### src/rtl/bcd2bin_converter_if.sv
// Handshake and result bundle for the BCD to binary converter.
// The master side issues start/bcd_in and observes the result flags;
// the slave side is the converter itself.
interface bcd2bin_converter_if #(
  parameter int BIN_W = 12
);
  logic             start;
  logic [15:0]      bcd_in;
  logic [BIN_W-1:0] bin_out;
  logic             busy;
  logic             done;
  logic             ovf;
  logic             err;

  modport master (
    output start, bcd_in,
    input  bin_out, busy, done, ovf, err
  );

  modport slave (
    input  start, bcd_in,
    output bin_out, busy, done, ovf, err
  );
endinterface

### src/rtl/bcd2bin_converter.sv
// Sequential 4-digit BCD to binary converter (reverse double-dabble).
// A 30-bit working register {16 BCD bits, 14 binary bits} is shifted right
// 14 times; after each shift every BCD nibble >= 8 is corrected by -3.
// Optional macro BCD2BIN_SAT_EN: results that do not fit in BIN_W bits
// saturate to all ones instead of wrapping. ovf/err behave the same either way.
module bcd2bin_converter #(
  parameter int BIN_W = 12
) (
  input  logic               clk,
  input  logic               rst,
  bcd2bin_converter_if.slave bus
);

  localparam logic [1:0] IDLE = 2'd0;
  localparam logic [1:0] CONV = 2'd1;
  localparam logic [1:0] DONE = 2'd2;

  localparam logic [3:0] LAST_ITER = 4'd13;

  logic [1:0]       state;
  logic [3:0]       iter_cnt;
  logic [29:0]      work;
  logic [29:0]      shifted;
  logic [29:0]      next_work;
  logic [13:0]      result;
  logic             res_ovf;
  logic [BIN_W-1:0] res_bin;
  logic             in_err;
  logic [BIN_W-1:0] bin_q;
  logic             ovf_q;
  logic             err_q;
  logic             done_q;

  // One reverse double-dabble step plus the result formatting for the final step
  always_comb begin
    shifted   = work >> 1;
    next_work = shifted;
    for (int i = 0; i < 4; i++) begin
      if (shifted[14 + 4*i + 3]) begin
        next_work[14 + 4*i +: 4] = shifted[14 + 4*i +: 4] - 4'd3;
      end
    end
    result  = next_work[13:0];
    res_ovf = ({1'b0, result} >= (15'd1 << BIN_W));
`ifdef BCD2BIN_SAT_EN
    res_bin = res_ovf ? '1 : result[BIN_W-1:0];
`else
    res_bin = result[BIN_W-1:0];
`endif
  end

  // Flag any input nibble that is not a decimal digit (10..15)
  always_comb begin
    in_err = 1'b0;
    for (int i = 0; i < 4; i++) begin
      if (bus.bcd_in[4*i + 3] && (bus.bcd_in[4*i + 2] || bus.bcd_in[4*i + 1])) begin
        in_err = 1'b1;
      end
    end
  end

  // Control FSM, working register and registered result outputs
  always_ff @(posedge clk or posedge rst) begin
    if (rst) begin
      state    <= IDLE;
      iter_cnt <= 4'd0;
      work     <= 30'd0;
      bin_q    <= '0;
      ovf_q    <= 1'b0;
      err_q    <= 1'b0;
      done_q   <= 1'b0;
    end else begin
      done_q <= 1'b0;
      case (state)
        IDLE: begin
          if (bus.start) begin
            work     <= {bus.bcd_in, 14'd0};
            iter_cnt <= 4'd0;
            if (in_err) begin
              state  <= DONE;
              bin_q  <= '0;
              ovf_q  <= 1'b0;
              err_q  <= 1'b1;
              done_q <= 1'b1;
            end else begin
              state <= CONV;
            end
          end
        end
        CONV: begin
          work <= next_work;
          if (iter_cnt == LAST_ITER) begin
            state  <= DONE;
            bin_q  <= res_bin;
            ovf_q  <= res_ovf;
            err_q  <= 1'b0;
            done_q <= 1'b1;
          end else begin
            iter_cnt <= iter_cnt + 4'd1;
          end
        end
        DONE: begin
          state <= IDLE;
        end
        default: begin
          state <= IDLE;
        end
      endcase
    end
  end

  assign bus.bin_out = bin_q;
  assign bus.ovf     = ovf_q;
  assign bus.err     = err_q;
  assign bus.done    = done_q;
  assign bus.busy    = (state != IDLE);

endmodule
### src/flat_wrapper.sv
// flat-port wrapper written by rule: the top's interface ports become plain ports
module bcd2bin_converter_flat 
#(
  parameter int BIN_W = 12
)
  (clk, rst, bus_start, bus_bcd_in, bus_bin_out, bus_busy, bus_done, bus_ovf, bus_err);
  bcd2bin_converter_if #(.BIN_W(BIN_W)) bus_i ();
  input  logic clk;
  input  logic rst;
  input wire logic [$bits(bus_i.start)-1:0] bus_start;
  input wire logic [$bits(bus_i.bcd_in)-1:0] bus_bcd_in;
  output wire logic [$bits(bus_i.bin_out)-1:0] bus_bin_out;
  output wire logic [$bits(bus_i.busy)-1:0] bus_busy;
  output wire logic [$bits(bus_i.done)-1:0] bus_done;
  output wire logic [$bits(bus_i.ovf)-1:0] bus_ovf;
  output wire logic [$bits(bus_i.err)-1:0] bus_err;
  assign bus_i.start = bus_start;
  assign bus_i.bcd_in = bus_bcd_in;
  assign bus_bin_out = bus_i.bin_out;
  assign bus_busy = bus_i.busy;
  assign bus_done = bus_i.done;
  assign bus_ovf = bus_i.ovf;
  assign bus_err = bus_i.err;
  bcd2bin_converter #(.BIN_W(BIN_W)) u_core (.clk(clk), .rst(rst), .bus(bus_i));
endmodule
### config.mk
export PLATFORM = ihp-sg13g2
export DESIGN_NAME = bcd2bin_converter_flat
export DESIGN_NICKNAME = d
export VERILOG_FILES = /design/src/rtl/bcd2bin_converter_if.sv /design/src/rtl/bcd2bin_converter.sv /design/src/flat_wrapper.sv
export SDC_FILE = /design/constraint.sdc
export NUM_CORES = 1
export LEC_CHECK = 0
export BUFFER_PORTS_ARGS = -buffer_cell sg13g2_buf_2
export CAP_MARGIN = 20
export CORE_ASPECT_RATIO = 0.6
export CORE_MARGIN = 22
export CORE_UTILIZATION = 35
export CTS_CLUSTER_DIAMETER = 120
export DETAILED_ROUTE_END_ITERATION = 10
export HOLD_SLACK_MARGIN = 0.06
export SLEW_MARGIN = 20
export SYNTH_ARGS = -nofsm -noshare
export SYNTH_HDL_FRONTEND = slang
export SYNTH_SLANG_ARGS = --single-unit
### constraint.sdc
create_clock -name clk -period 1.6 [get_ports clk]
set_clock_uncertainty 0.1 [all_clocks]
set_input_delay 0.08 -clock clk [delete_from_list [all_inputs] [get_ports clk]]
set_output_delay 0.08 -clock clk [all_outputs]
set_load 0.005 [all_outputs]
[After elaboration in Yosys (flattened, before gate mapping)]
Cells that the tools add are included.
Word-level totals
  register bits after elaboration: 51
  bits of input ports: 19
  output and inout bits: 16
  word-level logic and storage cells: 65
Operators by class
  add/subtract/negate cells: 4
  $lt $le $gt $ge: 1
  eq/ne operators: 6
  mux-type cells: 32
  reductions and logical operators: 15
Operator list (number)
  case mux 30 bit (2 select lines): 1
  2-to-1 mux 12 bit: 3
  2-to-1 mux 30 bit: 1
  case mux 12 bit (2 select lines): 1
  2-to-1 mux 4 bit: 5
  greater-or-equal comparator 14 x 13 -> 1 bit, second input constant: 1
  2-to-1 mux 1 bit: 13
  subtractor 4 x 2 -> 4 bit, second input constant: 3
  case mux 4 bit (2 select lines): 1
  2-to-1 mux 2 bit: 3
  case mux 1 bit (2 select lines): 3
  adder 4 x 1 -> 4 bit, second input constant: 1
  equality test 4 bit, second input constant: 1
  logical AND 1 bit: 4
  logical OR 1 bit: 4
  != test 2 x 1 -> 1 bit, second input constant: 2
  != test 2 bit, second input constant: 2
  case mux 2 bit (2 select lines): 1
  AND reduction 2 bit: 2
  AND reduction 4 bit: 1
  nonzero test 2 bit: 2
  AND reduction 3 bit: 1
  equality test 2 x 1 -> 1 bit, second input constant: 1
  zero test 2 bit: 1

[Longest topological paths before layout]
Gate-level depths: netlist of the first run.
  depth after elaboration: 9
  depth in mapped cells: 8
  mapped depth without buffers: 4

[Worst setup path after synthesis of the first run]
OpenSTA, ideal clock, no wires.
  kind: reg-to-reg
  from: register u_core.state[1]
  to: register u_core.bin_q[1], in the netlist u_core.bus.bin_out[1]
  library setup time: 122 ps
  arrival time: 1011 ps
  required time: 1378 ps
  slack: 367 ps
  stages on the path, launching flop included: 8
  buffers on the path: 3
  clock period less this slack: 1233 ps
  path through: dfrbpq_1 -> nand2b_2 -> and2_1 -> buf_2 -> a221oi_1 -> buf_4 -> buf_16 -> mux2_1
On the way
  cells in the longest elaborated chain, start to end: 3
  elaborated cells between the ends (all ways): 8
  those cells by class: eq/ne (4); mux (1); reduce/logical (3)
RTL lines
  from (decl): line bcd2bin_converter.sv:20  | logic [1:0] state;
  from (signal assigned): line bcd2bin_converter.sv:65  | state <= IDLE;
  from (signal assigned): line bcd2bin_converter.sv:80  | state <= DONE;
  from (signal assigned): line bcd2bin_converter.sv:86  | state <= CONV;
  equality test 2 x 1 -> 1 bit or zero test 2 bit (tied branches): line bcd2bin_converter.sv:74  | case (state)
  != test 2 x 1 -> 1 bit (no line) (tied with other cells)
  AND reduction 4 bit (no line)
  to (signal assigned): line bcd2bin_converter.sv:94  | bin_q <= res_bin;
  to (decl): line bcd2bin_converter.sv:29  | logic [BIN_W-1:0] bin_q;
Several ways; a longest one is shown, not always the timed one.
A chain may end at the register's enable or synchronous reset.

[Final worst setup path of the first run]
  from: input port bus_bcd_in[14]
  to: register u_core.bin_q[4], in the netlist u_core.bus.bin_out[4]
On the way
  cells in the longest elaborated chain, start to end: 5
RTL lines
  from (decl): line flat_wrapper.sv:11  | input wire logic [$bits(bus_i.bcd_in)-1:0] bus_bcd_in;
  logical OR 1 bit: line bcd2bin_converter.sv:56  | if (bus.bcd_in[4*i + 3] && (bus.bcd_in[4*i + 2] || bus.bcd_in[4*i + 1])) begin
  logical AND 1 bit: line bcd2bin_converter.sv:56
  2-to-1 mux 1 bit: line bcd2bin_converter.sv:56
  != test 2 x 1 -> 1 bit (no line)
  AND reduction 4 bit (no line)
Every way passes these cells.

==> summary.txt, run 1 <==
Status
  • Status: finished clean

Worst setup path
  • Worst path bufs/invs: 3
  • Largest delay share family, worst path: buffers and inverters
  • Largest stage delay on the critical path: 350 ps
  • Worst Setup Start Kind: input port
  • CP Cell Sequence: dlygate4sd3_1, buf_2, o21ai_1, and2_1, a221oi_1, buf_4, mux2_2
  • Worst-path cell with the longest stage delay: dlygate4sd3_1
  • Setup CP Type: in2reg
  • Max Fanout on Critical Path: 8
  • Worst EP required: 1560 ps
  • Crit. End Element: flop
  • Critical Path AT: 1420 ps

Yosys
  • Synth Instances: around 230
  • Area of the mapped netlist: 4290 um^2
  • Prevailing post-synth register cell: dfrbpq_1
  • Synth area leader: dfrbpq_1
  • Area share of the largest cell type after synthesis: between 50% and 60%
  • Post-Syn Nets: 252
  • Syn. warnings: 1
  • Post-synthesis sequential area ratio: 57.1%
  • Cell variety after synth: 28
  • Avg Cell Area, Syn: about 18 um^2
  • Synth Register Bits: 50
  • Synth area leaders: dfrbpq_1 57%, a21oi_1 5.1%, mux2_1 5.1%

Drt
  • Vias: 1814
  • Vias/cell: 5.95
  • First-iteration detailed-routing DRC count: 70
  • Routed WL per cell: roughly 26 um
  • Pre-antenna DRT Iters: 4
  • Post-Route WL: 7880 um
  • Routed Antenna Nets: 0
  • Residual DRC: 0

Floorplanning
  • Full die area: 24300 um^2
  • Initial Utilization: 36.2%
  • I/O Pins: 35
  • Die Wd: 187 um
  • # rows: 22
  • Die height: approximately 130 um
  • Tap cell count: 0
  • Core outline area: 11900 um^2

Clocking
  • H-tree lvl count: 3
  • CTS sink count: 50
  • Num CTS Buffers: 9
  • Clk buf depth: 2
  • Post_cts resized: 0
  • Clock transition at path regs: 30 ps
  • Clk root buf: buf_8
  • CTS tree: done
  • Setup Fix Bufs, Post-CTS: 0
  • Hold-fix buffers, CTS: 11
  • Worst skew pair latency: 170 ps

Finish
  • Commonest non-fill, non-tap cells in the layout: 50 x dfrbpq_1, 35 x buf_2, 28 x inv_1
  • Layout cell share with drive strength beyond 1: between 15 and 20%
  • Fill cells: 717
  • Post-route cell area: approximately 5100 um^2
  • Multi-input gate area: 1570 um^2
  • Final nets: 320
  • Most common cell after layout, fill and taps aside: dfrbpq_1
  • Antenna diodes: 0
  • Sequential cell area: ~2400 um^2
  • Area growth syn-to-layout: 17.8%

Pwr
  • PwrDens: 606 nW/um^2
  • P_int: 0.00247 W
  • Comb pwr share: between 10% and 20%
  • Clock network power share: 24.2%
  • P_leak: between 400 and 500 nW
  • Peak VDD IR: a little under 6 mV
  • Net Switching: just under 0.0006 W
  • Reg power frac: 63.5%
  • Sw frac: 19.4%

Placement
  • Area post-placement: 4630 um^2
  • Dpl hpwl: 6120 um
  • IO Port Bufs: 34
  • GP Congestion: about 0.50

Timing
  • Setup TNS: 0 ps
  • Fmax: 685 MHz
  • Final setup viols: 0
  • Final period util: 91.2%
  • Max-fanout violation count: 0
  • Minimum clock period after layout: 1460 ps
  • Slew HR: 88.0%
  • Final hold viol count: 0
  • Actual slew at the worst max-slew pin: 300 ps
  • Slew Viols, Final: 0
  • RSZ-0062 raised after global routing: no

Hold path
  • Worst min path class: in2reg

Global routing
  • Vias in the first global route: 2014
  • Initial antenna violation count: 0
  • Total gr overflow: 0
  • Largest net degree at the start of global routing: 9
  • Global-route wire length before repair: 12800 um
  • Total track usage: under 10%

Flow run
  • Max-Cap Viols: 0
[worst min-delay path, cell delays in order]
cell and delay (ps):
buf_2 80, o21ai_1 100, a221oi_1 60
[through the flow]
stage          total power (W)  instances  hold slack, ps  worst slack (ps)  util (%)
2_1_floorplan          0.00222        233            84.2               338         -
5_1_grt                0.00318        305            81.6              39.5      42.7
6_report               0.00306        305            79.8               141      42.7
3_3_place_gp           0.00231        279             167               222      39.1
4_1_cts                0.00308        305            68.3               130      42.7
3_5_place_dp           0.00232        279             167               176      39.1
[synth_stat cells (all sizes together), types with 3 or more instances]
cell / number
a221oi: 4
and3: 3
o21ai: 20
inv: 23
nand4: 3
a21oi: 24
a22oi: 10
buf: 11
mux2: 16
and2: 17
xor2: 3
nor3: 3
nand2: 19
dfrbpq: 50
nor2: 10
nand2b: 6
xnor2: 4
[kinds of logic after synthesis]
group / after synthesis / synth area share (%)
AOI/OAI and AO/OA: 60 / 13.8
and+or+nand+nor: 66 / 13.4
muxes: 16 / 6.94
buffers and inverters: 34 / 6.39
xor gates and xnor gates: 7 / 2.37
DFF: 50 / 57.1
[worst paths after layout]
check                                       startpoint                                 to  slack [ps]  cells after the start
max                                     bus_bcd_in[14]  u_core.bus.bin_out[4]$_DFFE_PP0P_         140                      7
min reg2reg                 u_core.work[1]$_DFFE_PP0P_         u_core.work[1]$_DFFE_PP0P_         200                      2
min in group asynchronous                          rst        u_core.work[10]$_DFFE_PP0P_         130                      2
max in group asynchronous                          rst        u_core.work[19]$_DFFE_PP0P_         920                      4
max reg2reg                u_core.state[0]$_DFFE_PP0P_  u_core.bus.bin_out[4]$_DFFE_PP0P_         180                      5
min                                          bus_start        u_core.work[19]$_DFFE_PP0P_          80                      3
[area by class of cell]
class,instances,share of cell area [%]
Clock buffer,9,4.20
Multi-Input combinational cell,149,31.0
Clock inverter,6,0.646
Sequential cell,50,48.4
Timing Repair Buffer,68,13.1
Inverter,23,2.58
[registers in the layout (all words and copies together) (netlist names)]
register            count
u_core.work            29
u_core.bus.bin_out     12
u_core.iter_cnt         4
u_core.state            2
u_core.bus.done         1
u_core.bus.err          1
u_core.bus.ovf          1
[layer usage]
layer   GRT usage (%)  up-vias  wire length, um
Metal4          0.236        0              191
Metal2           9.65      814             3660
Metal5              0        -                0
Metal3           8.79       28             4030
Metal1              -      972                -
[power groups by stage]
stage	Sequential, W	Combinational [W]	Clock (W)
detailed placement	0.00196	0.000359	0
finish	0.00195	0.000376	0.000743
CTS	0.00194	0.000377	0.000757
floorplan	0.00194	0.000285	0
global route	0.00196	0.000420	0.000800
global placement	0.00196	0.000355	0
(Power assumes the default switching activity.)
==> run 2, diff against run 1 <==
--- a/config.mk
+++ b/config.mk
@@ -7,7 +7,7 @@
 export LEC_CHECK = 0
 export BUFFER_PORTS_ARGS = -buffer_cell sg13g2_buf_2
 export CAP_MARGIN = 20
-export CORE_ASPECT_RATIO = 0.6
+export CORE_ASPECT_RATIO = 0.8
 export CORE_MARGIN = 22
 export CORE_UTILIZATION = 35
 export CTS_CLUSTER_DIAMETER = 120
==> run 2 against run 1 <==
Non-clock buffer count grew 5. Total power fell by 7.7%. Critical path depth fell by 1. Clock power decreased by 31%. Via count grew 0.66%. Design area is essentially flat. First-iteration DRC count shrank 10%. Combinational power rose by 2%. Cell count is 1.6% higher. Critical endpoint is now u_core.bus.bin_out[5]$_DFFE_PP0P_.
==> summary.txt, run 2 (synthesized netlist as in run 1, its figures left out) <==
Status
  • Status: finished clean

Hold path
  • Worst min path class: in2async

Placement
  • Dpl hpwl: 5880 um
  • Place WS: slightly above 200 ps
  • IO Port Bufs: 34
  • GP Congestion: 0.499
  • Area post-placement: 4620 um^2
  • Cell count after placement: 278

Clocking
  • Clk root buf: buf_4
  • Clock transition at path regs: 50 ps
  • Setup Fix Bufs, Post-CTS: 0
  • Num CTS Buffers: 9
  • CTS sink count: 50
  • CTS tree: done
  • Worst skew pair latency: 240 ps
  • Clk buf depth: 2
  • H-tree lvl count: 3
  • Hold-fix buffers, CTS: 17
  • Post_cts resized: 0

Worst setup path
  • Critical Path AT: 1440 ps
  • Worst EP required: 1630 ps
  • Reg2Reg Depth: 6
  • Crit path from: u_core.state[0]$_DFFE_PP0P_
  • Worst r2r src: u_core.state[0]$_DFFE_PP0P_
  • R2R setup slack: ~190 ps
  • Reg-to-Reg End: u_core.bus.bin_out[5]$_DFFE_PP0P_
  • Crit path to: u_core.bus.bin_out[5]$_DFFE_PP0P_
  • Setup CP Type: reg2reg
  • Crit. End Element: flop
  • Max Fanout on Critical Path: 8
  • Worst Setup Start Kind: flop

Floorplanning
  • Core outline area: 12100 um^2
  • Tap cell count: 0
  • Full die area: 24000 um^2
  • Die height: around 140 um
  • # rows: 26
  • Initial Utilization: 35.4%
  • I/O Pins: 35
  • Die Wd: about 170 um

Pwr
  • Comb pwr share: between 10% and 20%
  • P_int: 0.00226 W
  • Reg power frac: 68.4%
  • PwrDens: 559 nW/um^2
  • Peak VDD IR: 3.89 mV
  • P_leak: 468 nW
  • Clock network power share: about 18%
  • Net Switching: 0.000563 W
  • Pwr Total: 0.00283 W
  • Sw frac: 19.9%

Timing
  • Final worst slack: 190 ps
  • Final period util: about nine tenths
  • Setup TNS: 0 ps
  • RSZ-0062 raised after global routing: no
  • Max-fanout violation count: 0
  • Fmax: 709 MHz
  • Final setup viols: 0
  • Minimum clock period after layout: between 1000 and 1500 ps
  • Slew HR: between 80% and 90%
  • Slew Viols, Final: 0
  • Final hold viol count: 0
  • Actual slew at the worst max-slew pin: around 270 ps

Drt
  • Post-Route WL: 7920 um
  • Vias/cell: 5.89
  • First-iteration detailed-routing DRC count: 63
  • Pre-antenna DRT Iters: 4
  • Routed WL per cell: 25.5 um
  • Vias: 1826
  • Residual DRC: 0
  • Routed Antenna Nets: 0

Finish
  • Post-route cell area: 5060 um^2
  • Antenna diodes: 0
  • Sequential cell area: 2450 um^2
  • Final std cells w/o fill: 310
  • Multi-input gate area: about 1600 um^2
  • Max FFs per register: 29
  • Most common cell after layout, fill and taps aside: dfrbpq_1
  • Final nets: 325
  • Layout cell share with drive strength beyond 1: ~17%
  • Area growth syn-to-layout: 17.9%
  • Fill cells: 750
  • Commonest non-fill, non-tap cells in the layout: 50 x dfrbpq_1, 36 x buf_2, 28 x inv_1
  • Largest register by flop count: u_core.work

Global routing
  • Initial antenna violation count: 0
  • Total track usage: 4.65%
  • Largest net degree at the start of global routing: 9
  • Vias in the first global route: roughly 2.0k
  • Global-route wire length before repair: 12400 um
  • Total gr overflow: 0

Flow run
  • Max-Cap Viols: 0
## run 2: per-stage QoR
| stage | util [%] | hold slack (ps) |
|---|---|---|
| after CTS | 41.7 | 67.9 |
| after floorplan | - | 84.2 |
| after global routing | 41.7 | 67.8 |
| after global placement | 38.1 | 175 |
| final | 41.7 | 65.5 |
| after detailed placement | 38.1 | 177 |
## run 2: area by class of cell
type,count,area share [%]
Sequential cell,50,48.4
Multi-Input combinational cell,149,31.0
Timing Repair Buffer,73,14.8
Clock buffer,9,2.58
Inverter,23,2.58
Clock inverter,6,0.645
## run 2: worst max-delay path, cell delays in order, from the launching register on
cell and delay [ps]:
dfrbpq_1 250, buf_1 160, nand2b_2 70, and2_1 100, a221oi_1 180, buf_2 220
mux2_2 200
## run 2: worst min path at each step
stage / endpoint / slack (ps)
2_1_floorplan: u_core.work[21]$_DFFE_PP0P_ / 80
3_3_place_gp: u_core.work[21]$_DFFE_PP0P_ / 180
3_5_place_dp: u_core.work[21]$_DFFE_PP0P_ / 180
4_1_cts: u_core.work[9]$_DFFE_PP0P_ / 70
5_1_grt: u_core.work[9]$_DFFE_PP0P_ / 70
6_report: u_core.work[9]$_DFFE_PP0P_ / 70
## run 2: power groups by stage
stage          logic (W)  registers (W)  clock network, W
5_1_grt         0.000427        0.00195          0.000557
6_report        0.000385        0.00194          0.000509
4_1_cts         0.000387        0.00193          0.000517
2_1_floorplan   0.000285        0.00194                 0
3_3_place_gp    0.000349        0.00195                 0
3_5_place_dp    0.000352        0.00196                 0
## run 2: routing by layer
metal / GRT usage, % / wire (um) / vias up
Metal5: 0 / 0 / -
Metal4: 0.0785 / 144 / 0
Metal3: 8.09 / 3760 / 25
Metal2: 10.8 / 4020 / 825
Metal1: - / - / 976
==> run 3, diff against run 2 <==
--- a/config.mk
+++ b/config.mk
@@ -13,6 +13,7 @@
 export CTS_CLUSTER_DIAMETER = 120
 export DETAILED_ROUTE_END_ITERATION = 10
 export HOLD_SLACK_MARGIN = 0.06
+export RECOVER_POWER = 25
 export SLEW_MARGIN = 20
 export SYNTH_ARGS = -nofsm -noshare
 export SYNTH_HDL_FRONTEND = slang
==> run 3 against run 2 <==
Wire length down 0.19%. Critical path depth up 1. Non-clock buffer count unchanged. Critical path type is now in2reg. Highest routed layer unchanged.
==> summary.txt, run 3 (synthesized netlist as in run 1, its figures left out) <==
Status
  • Status: finished clean

Flow run
  • Max-Cap Viols: 0

Drt
  • Post-Route WL: just under 8000 um
  • Vias: 1826
  • Routed WL per cell: between 20 and 30 um
  • First-iteration detailed-routing DRC count: between 70 and 80
  • Residual DRC: 0
  • Pre-antenna DRT Iters: 4
  • Vias/cell: 5.89
  • Routed Antenna Nets: 0

Clocking
  • Clk buf depth: 2
  • Setup Fix Bufs, Post-CTS: 0
  • Worst skew pair latency: 240 ps
  • Clk root buf: buf_4
  • H-tree lvl count: 3
  • Clock transition at path regs: about 50 ps
  • Num CTS Buffers: 9
  • CTS tree: done
  • CTS sink count: 50

Placement
  • GP Congestion: 0.499
  • Place WS: 208 ps
  • Dpl hpwl: 5880 um
  • Cell count after placement: 278
  • IO Port Bufs: 34

Finish
  • Most common cell after layout, fill and taps aside: dfrbpq_1
  • Area growth syn-to-layout: 17.8%
  • Antenna diodes: 0
  • Layout cell share with drive strength beyond 1: 16.1%
  • Final nets: approximately 330
  • Final std cells w/o fill: 310
  • Largest register by flop count: u_core.work
  • Max FFs per register: 29
  • Commonest non-fill, non-tap cells in the layout: 50 x dfrbpq_1, 34 x buf_2, 28 x inv_1
  • Post-Route Utilization: 41.7%

Timing
  • Final worst slack: between 150 and 200 ps
  • Fmax: 710 MHz
  • Setup TNS: 0 ps
  • Slew Viols, Final: 0
  • Max-fanout violation count: 0
  • Minimum clock period after layout: around 1400 ps
  • Actual slew at the worst max-slew pin: 264 ps
  • Slew HR: 89.5%
  • RSZ-0062 raised after global routing: no
  • Final hold viol count: 0
  • Final period util: roughly 90%
  • Final setup viols: 0

Floorplanning
  • Tap cell count: 0
  • Die height: about 140 um
  • Initial Utilization: 35.4%
  • Die Wd: 168 um
  • Core outline area: 12100 um^2
  • I/O Pins: 35
  • # rows: 26
  • Full die area: 24000 um^2

Worst setup path
  • Critical Path AT: 1430 ps
  • Max Fanout on Critical Path: 8
  • Crit. End Element: flop
  • Worst EP required: roughly 1600 ps
  • Worst Setup Start Kind: input port
  • Setup CP Type: in2reg

Global routing
  • Global-route wire length before repair: 12400 um
  • Vias in the first global route: 2030
  • Initial antenna violation count: 0
  • Total track usage: under 10%
  • Largest net degree at the start of global routing: 9
  • Total gr overflow: 0

Hold path
  • Worst min path class: in2async

Pwr
  • Peak VDD IR: 3.89 mV
  • PwrDens: 559 nW/um^2
  • P_leak: 467 nW
## run 3: routing by layer
metal | share of wire, % | routed length, um | global-route usage (%)
Metal2 | 50 | 3990 | 10.8
Metal3 | 48 | 3760 | 8.09
Metal4 | 1.9 | 148 | 0.0785
Metal5 | 0 | 0 | 0
## run 3: layout make-up
cell class | count | area [um^2]
clock buffers | 9 | 131
repair buffers | 73 | 746
flip-flops and latches | 50 | 2450
clock inverters | 6 | 32.7
fillers | 750 | 7070
inverters | 23 | 131
multi-input cells | 149 | 1570
## run 3: final timing paths
kind | start | endpoint | slack [ps] | cells past startpoint
max reg2reg | u_core.state[0]$_DFFE_PP0P_ | u_core.bus.bin_out[5]$_DFFE_PP0P_ | 190 | 6
max | bus_bcd_in[10] | u_core.bus.bin_out[5]$_DFFE_PP0P_ | 190 | 7
min reg2reg | u_core.work[1]$_DFFE_PP0P_ | u_core.work[1]$_DFFE_PP0P_ | 200 | 2
min in group clk | bus_bcd_in[5] | u_core.state[0]$_DFFE_PP0P_ | 150 | 5
max in group asynchronous | rst | u_core.bus.bin_out[3]$_DFFE_PP0P_ | 810 | 4
min | rst | u_core.work[9]$_DFFE_PP0P_ | 60 | 2
## run 3: where the power goes
part	internal, W	switching, W	total (W)
registers	0.00185	0.0000843	0.00194
clock network	0.000219	0.000289	0.000509
logic	0.000193	0.000190	0.000383
total	0.00226	0.000563	0.00283
## run 3: per-stage QoR
step	cell area [um^2]	total power [W]	hold WS, ps
after floorplan	4290	0.00222	84.2
after global placement	4620	0.00230	175
after detailed placement	4620	0.00231	177
after CTS	5060	0.00284	67.9
after global routing	5060	0.00293	60.2
final	5060	0.00283	57.3
## run 3: worst max-delay path, stage by stage
cell and delay, ps:
dlygate4sd3_1 350, buf_2 80, o21ai_1 90, and3_1 150
a221oi_1 260, buf_2 220, mux2_2 200
## run 3: what timing repair did
action | 4_1_cts | 5_1_grt
setup endpoints to repair | 0 | 0
endpoints found under the hold margin | 16 | 0
resized for setup | 0 | 0
hold buffers | 17 | 0
